`src/rtl/mmu_asid.sv`:
```
// mmu_asid: ASID-tagged, fully associative TLB with a two-level page walker.
//
// Ports:
//   clk, rst            clock, synchronous active-high reset
//   suspend             aborts any walk or flush; TLB contents are kept
//   en_mmu, asid        translation enable and current address-space id
//   pdb_addr, logical   page directory base and logical page number ([31:12])
//   stall               MMU busy; the requester holds its inputs while high
//   physical, page_fault, auth_user, auth_exec, auth_write, en_cache
//                       translation result (pass-through when not translating)
//   flush_req/flush_mode/flush_ack  TLB invalidate handshake
//   ren/addr/ack/data   page-table read port
//   fsm_state           debug view of the walker state (IDLE/PDE/PTE/FLUSH = 0..3)
//
// Handshakes: ren is a level request held with a stable addr until the
// one-cycle ack returns data; flush_req is a level request held until
// flush_ack pulses for exactly one cycle, in the cycle the flush happens.
module mmu_asid #(
    parameter int LINE_NUM  = 16,
    parameter int ASID_BITS = 8
) (
    input  logic                 clk,
    input  logic                 rst,
    input  logic                 suspend,
    input  logic                 en_mmu,
    input  logic [ASID_BITS-1:0] asid,
    input  logic [19:0]          pdb_addr,
    input  logic [19:0]          logical,
    output logic                 stall,
    output logic [19:0]          physical,
    output logic                 page_fault,
    output logic                 auth_user,
    output logic                 auth_exec,
    output logic                 auth_write,
    output logic                 en_cache,
    input  logic                 flush_req,
    input  logic [1:0]           flush_mode,
    output logic                 flush_ack,
    output logic                 ren,
    output logic [31:0]          addr,
    input  logic                 ack,
    input  logic [31:0]          data,
    output logic [1:0]           fsm_state
);
    localparam int IDX_BITS = $clog2(LINE_NUM);

    typedef enum logic [1:0] {IDLE = 2'd0, PDE = 2'd1, PTE = 2'd2, FLUSH = 2'd3} state_t;
    state_t state, state_next;

    // TLB lines; attr = {cache, exec, write, user, present}
    logic [LINE_NUM-1:0]  line_valid;
    logic [LINE_NUM-1:0]  line_global;
    logic [ASID_BITS-1:0] line_asid [LINE_NUM];
    logic [19:0]          line_tag  [LINE_NUM];
    logic [19:0]          line_ppn  [LINE_NUM];
    logic [4:0]           line_attr [LINE_NUM];
    logic [IDX_BITS-1:0]  rr_ptr;
    logic [4:0]           attr_buf;

    logic                hit;
    logic [IDX_BITS-1:0] hit_idx;
    logic                has_free;
    logic [IDX_BITS-1:0] free_idx;
    logic [IDX_BITS-1:0] victim;
    logic [LINE_NUM-1:0] flush_match;

    logic        start_walk;
    logic        pde_next;
    logic        install;
    logic        flush_now;
    logic [4:0]  fill_attr;
    logic        fill_global;
    logic        translate;

    // Only the PPN, the global bit and the attribute bits of an entry are used.
    logic unused_data_bits;
    assign unused_data_bits = ^data[11:6];

    // Lookup, free-line search and flush match. Scanning from the top down
    // lets the lowest-index free line win.
    always_comb begin
        hit         = 1'b0;
        hit_idx     = '0;
        has_free    = 1'b0;
        free_idx    = '0;
        flush_match = '0;
        for (int i = LINE_NUM - 1; i >= 0; i--) begin
            if (line_valid[i] && line_tag[i] == logical &&
                (line_global[i] || line_asid[i] == asid)) begin
                hit     = 1'b1;
                hit_idx = IDX_BITS'(i);
            end
            if (!line_valid[i]) begin
                has_free = 1'b1;
                free_idx = IDX_BITS'(i);
            end
            case (flush_mode)
                2'd1:    flush_match[i] = (line_asid[i] == asid) && !line_global[i];
                2'd2:    flush_match[i] = (line_tag[i] == logical);
                default: flush_match[i] = 1'b1;   // mode 0 and reserved mode 3
            endcase
        end
    end

    assign victim = has_free ? free_idx : rr_ptr;

    // Next-state and walk control
    always_comb begin
        state_next  = state;
        start_walk  = 1'b0;
        pde_next    = 1'b0;
        install     = 1'b0;
        fill_attr   = data[4:0];
        fill_global = 1'b0;
        case (state)
            IDLE: begin
                if (flush_req) begin
                    state_next = FLUSH;
                end else if (en_mmu && !hit) begin
                    state_next = PDE;
                    start_walk = 1'b1;
                end
            end
            PDE: begin
                if (ack) begin
                    if (data[0]) begin
                        state_next = PTE;
                        pde_next   = 1'b1;
                    end else begin
                        // Non-present directory entry is cached as-is so the
                        // retried access reports the fault from the TLB.
                        install    = 1'b1;
                        state_next = IDLE;
                    end
                end
            end
            PTE: begin
                if (ack) begin
                    install     = 1'b1;
                    fill_attr   = data[4:0] & attr_buf;
                    fill_global = data[5];
                    state_next  = IDLE;
                end
            end
            FLUSH:   state_next = IDLE;
            default: state_next = IDLE;
        endcase
        if (suspend) begin
            state_next = IDLE;
            start_walk = 1'b0;
            pde_next   = 1'b0;
            install    = 1'b0;
        end
    end

    assign flush_now = (state == FLUSH) && !suspend;

    always_ff @(posedge clk) begin
        if (rst) state <= IDLE;
        else     state <= state_next;
    end

    // Page-table read port
    always_ff @(posedge clk) begin
        if (rst || suspend) begin
            ren  <= 1'b0;
            addr <= '0;
        end else if (start_walk) begin
            ren  <= 1'b1;
            addr <= {pdb_addr, logical[19:10], 2'b00};
        end else if (pde_next) begin
            addr <= {data[31:12], logical[9:0], 2'b00};
        end else if (install) begin
            ren  <= 1'b0;
        end
    end

    // Valid bits, replacement pointer and directory attribute buffer
    always_ff @(posedge clk) begin
        if (rst) begin
            line_valid <= '0;
            rr_ptr     <= '0;
            attr_buf   <= 5'b01111;
        end else begin
            if (pde_next) attr_buf <= data[4:0];
            if (flush_now) line_valid <= line_valid & ~flush_match;
            if (install) begin
                line_valid[victim] <= 1'b1;
                if (!has_free) rr_ptr <= rr_ptr + 1'b1;
            end
        end
    end

    // Line payload needs no reset: it is only read through a valid bit.
    always_ff @(posedge clk) begin
        if (!rst && install) begin
            line_global[victim] <= fill_global;
            line_asid[victim]   <= asid;
            line_tag[victim]    <= logical;
            line_ppn[victim]    <= data[31:12];
            line_attr[victim]   <= fill_attr;
        end
    end

    assign stall     = (state != IDLE) || (en_mmu && (flush_req || !hit));
    assign flush_ack = flush_now && !rst;
    assign fsm_state = state;

    // When translate is high the lookup necessarily hit, else stall would be set.
    assign translate = en_mmu && !stall;

    always_comb begin
        physical   = logical;
        page_fault = 1'b0;
        auth_user  = 1'b1;
        auth_exec  = 1'b1;
        auth_write = 1'b1;
        en_cache   = 1'b0;
        if (translate) begin
            physical   = line_ppn[hit_idx];
            page_fault = ~line_attr[hit_idx][0];
            auth_user  = line_attr[hit_idx][1];
            auth_write = line_attr[hit_idx][2];
            auth_exec  = line_attr[hit_idx][3];
            en_cache   = line_attr[hit_idx][4];
        end
    end

endmodule

```
`config.mk`:
```
export PLATFORM = asap7
export DESIGN_NAME = mmu_asid
export DESIGN_NICKNAME = d
export VERILOG_FILES = /design/src/rtl/mmu_asid.sv
export SDC_FILE = /design/constraint.sdc
export NUM_CORES = 1
export LEC_CHECK = 0
export ABC_AREA = 1
export BUFFER_PORTS_ARGS = -buffer_cell BUFx2_ASAP7_75t_R
export CAP_MARGIN = 30
export CORE_ASPECT_RATIO = 1.25
export CORE_UTILIZATION = 50
export CORNER = BC
export CTS_CLUSTER_DIAMETER = 15
export DETAILED_ROUTE_END_ITERATION = 10
export PLACE_DENSITY_LB_ADDON = 0.2
export SYNTH_ARGS = -nofsm -noshare
export SYNTH_HDL_FRONTEND = slang
export SYNTH_SLANG_ARGS = --single-unit
```
`constraint.sdc`:
```
# times in ps, capacitances in fF
create_clock -name clk -period 1184 [get_ports clk]
set_input_delay 355.2 -clock clk [delete_from_list [all_inputs] [get_ports clk]]
set_output_delay 355.2 -clock clk [all_outputs]
set_load 1 [all_outputs]
```
==> flow_summary.ini <==
[worst_setup_path]
crit_path_max_fanout = 37
ff2ff_path_depth = 12
rrSetupSlack_ps = 638
critPathCaptureType = output port
crit_type = in2out
reg2reg_from = line_valid[12]
arrival_ps = 788
r2r_end = line_tag[0][13]
crit_required_ps = 829
startpoint_type = input pin

[sta]
slew_headroom_pct = 18.7
timing.hold.ws_ps = 36.1
finalSetupViolations = 0
setup_tns_ps = 0
finalCritPeriodShare_pct = 96.6
tightest_slew_ps = 260
hold_viol = 0
rsz0062_at_grt = false
layout_min_cycle_time_ps = 1144
fmaxAchievable_mhz = 875
report.final.slew_viol_count = 0
skew_ps = 11.4

[yosys]
avgSynthCellArea_um2 = 0.129
ys_seq_area_share_pct = 36.8
netlist_area_um2 = 731
ys_warn_count = 1
yosys.area.top_type = DFFHQNx1
syn_inst = 5681
synth.area.top_cells = DFFHQNx1, NOR2x1, AO21x1
ys_ff_latch = 922
yosys.area.top_type_share_pct = 36.8
ys_types = 42

[floorplanning]
fp.dieW_um = 36.2
rows = 158
start_util_pct = 50.2
io_pins = 150
die_y_um = 44.8
dieArea_um2 = 1620
core_area_um2 = 1460

[layout]
drive_above_1_share_pct = 18.8
stdcell_area_um2 = 756
diodes = 0
syn2layout_area_growth_pct = 3.40
nets = 5657

[route]
viasPerCell = 7.88
ant_nets = 0
vias = 47300
first_iter_violations = 948
wirelength_mm = 16.7
firstDrtPassIters = 5
wl_per_cell_um = 2.79
drc_errors = 0

[clocking]
postCtsHoldBufs = 0
tritoncts = done
h-tree-depth = 2
path_clk_slew_ps = 16
clock_latency_ps = 78
postCtsSetupBuffers = 0
cts.sinks = 922
numCtsBuffers = 47
ctsRootBufferMaster = BUFx16f
ctsResizeCount = 0
cts_buffer_depth = 3

[global_routing]
grt_max_degree = 110
grt_pass1_vias = 41700
groute.usage.overall_pct = 12.1
grt-ovfl-total = 0
grt_pass1_wl_mm = 24.5

[worst_hold_path]
min_to = attr_buf[0]
hp-class = reg2reg
hold_start = attr_buf[0]
whs_path_depth = 1

[power]
leakage_nw = 519
swShare_pct = 23.4
comb_power_share_pct = 11.5
power_frac_clock_pct = 40.2
vdd_drop_max_mv = 1.74
p_sw_mw = 0.601
seqPwrFrac_pct = 48.3
p_per_area_nw_per_um2 = 3390
p_int_mw = 1.97

[status]
outcome = finished clean

[placement]
port_buffers = 141
dp.final_hpwl_mm = 11.3
dpl_cell_area_um2 = 730
gp_congestion = 0.601

[run]
cap_violations = 0
## flip-flops by register name, summed over array words and instances (netlist names)
signal,cells
ren,1
fsm_state,2
line_asid,128
rr_ptr,4
line_ppn,320
line_valid,16
addr,30
attr_buf,5
line_tag,320
line_global,16
line_attr,80
## metrics by stage
step / utilization (%) / cells / power (mW) / setup WS [ps]
6_report: 51.9 / 5999 / 2.57 / 40.5
5_1_grt: 51.9 / 5999 / 2.62 / 31.4
4_1_cts: 51.9 / 5996 / 2.57 / 49.6
3_5_place_dp: 50.2 / 5913 / 1.58 / 49.5
3_3_place_gp: 50.1 / 5911 / 1.58 / 49.9
2_1_floorplan: - / 5682 / 1.54 / 180
## worst max-delay path by stage
stage / startpoint / endpoint / slack [ps] / cells after the start
6_report: asid[6] / physical[10] / 40 / 21
5_1_grt: logical[7] / physical[10] / 31 / 23
4_1_cts: logical[0] / physical[1] / 50 / 19
3_5_place_dp: logical[0] / physical[1] / 49 / 19
3_3_place_gp: logical[0] / physical[1] / 50 / 19
2_1_floorplan: asid[0] / auth_user / 180 / 22
## area by class of cell
| class | count | area [um2] |
|---|---|---|
| fillers | 7344 | 700 |
| tie cells | 2 | 0.0875 |
| repair buffers | 282 | 26.0 |
| inverters | 393 | 17.3 |
| clock buffers | 72 | 23.8 |
| multi-input cells | 3921 | 407 |
| clock inverters | 11 | 1.36 |
| well taps | 396 | 11.5 |
| flip-flops and latches | 922 | 269 |
## per-layer routing
layer | vias up | track usage, % | routed length [um]
M1 | 18300 | - | -
M2 | 26700 | 28.2 | 6490
M3 | 2120 | 26.7 | 8630
M4 | 203 | 1.78 | 1290
M5 | 0 | 1.79 | 344
M6 | 0 | 0 | 0
M7 | - | 0 | 0
## synthesized netlist by cell type
master / n
OR4x1: 24
BUFx2: 307
INVx1: 386
OA21x2: 74
TIELOx1: 1
INVx3: 1
INVx2: 6
OAI21x1: 149
AO22x1: 11
NAND3x1: 45
AND2x2: 132
OR5x1: 7
NAND2x2: 3
NOR2x1: 985
OA211x2: 10
OAI22x1: 6
AND3x1: 165
XOR2x1: 15
XOR2x2: 304
AO32x1: 2
OR2x2: 12
AO221x1: 4
OA22x2: 10
OR3x1: 3
AOI21x1: 339
AO21x1: 930
AOI221x1: 3
BUFx12f: 5
AND4x1: 84
XNOR2x1: 13
DFFHQNx1: 922
AND5x1: 51
NAND3x2: 2
BUFx6f: 58
AOI22x1: 18
BUFx3: 52
NOR3x1: 14
AOI211x1: 28
XNOR2x2: 120
BUFx4f: 22
AND5x2: 1
NAND2x1: 357
## placed cells by master (no fill, tap or decap), types with 28 or more instances in the layout
cell / netlist / final
BUFx6f: 58 / 39
BUFx3: 52 / 97
NAND3x1: 45 / 45
AND3x1: 165 / 156
OA21x2: 74 / 74
AND4x1: 84 / 84
INVx1: 386 / 385
AO21x1: 930 / 930
BUFx2: 307 / 151
AOI21x1: 339 / 339
AOI211x1: 28 / 28
XOR2x2: 304 / 304
BUFx24: 0 / 44
OAI21x1: 149 / 149
AND5x1: 51 / 51
NAND2x1: 357 / 355
AND2x2: 132 / 128
DFFHQNx1: 922 / 922
XNOR2x2: 120 / 120
NOR2x1: 985 / 984
## worst max-delay path, stage by stage
cell and delay, ps:
BUFx2 29, BUFx3 32, XOR2x2 29, AND4x1 22
NAND2x1 14, NAND2x1 17, AND2x2 16, AND2x2 19
INVx1 9, AOI21x1 10, OAI21x1 9, AOI21x1 11
OAI21x1 9, AOI21x1 18, BUFx6f 23, BUFx6f 24
AOI211x1 35, OAI21x1 20, AOI21x1 12, AOI21x1 12
BUFx2 15
## logic make-up (layout without fill, tap and decap cells)
| logic type | count (synthesis) | in the layout | synth area share [%] |
|---|---|---|---|
| flip-flops | 922 | 922 | 36.8 |
| other | 1 | 2 | 0.00598 |
| AO/OA/AOI/OAI | 1584 | 1584 | 21.8 |
| XOR/XNOR | 452 | 452 | 9.97 |
| AND/OR/NAND/NOR | 1885 | 1885 | 23.7 |
| buffers and inverters | 837 | 758 | 7.74 |
## power groups by stage
stage,clock network (mW),registers [mW],logic (mW)
final,1.03,1.24,0.294
after global routing,1.07,1.24,0.306
after CTS,1.04,1.24,0.295
after detailed placement,0,1.28,0.294
after global placement,0,1.28,0.293
after floorplan,0,1.28,0.257
(Power assumes the default switching activity.)
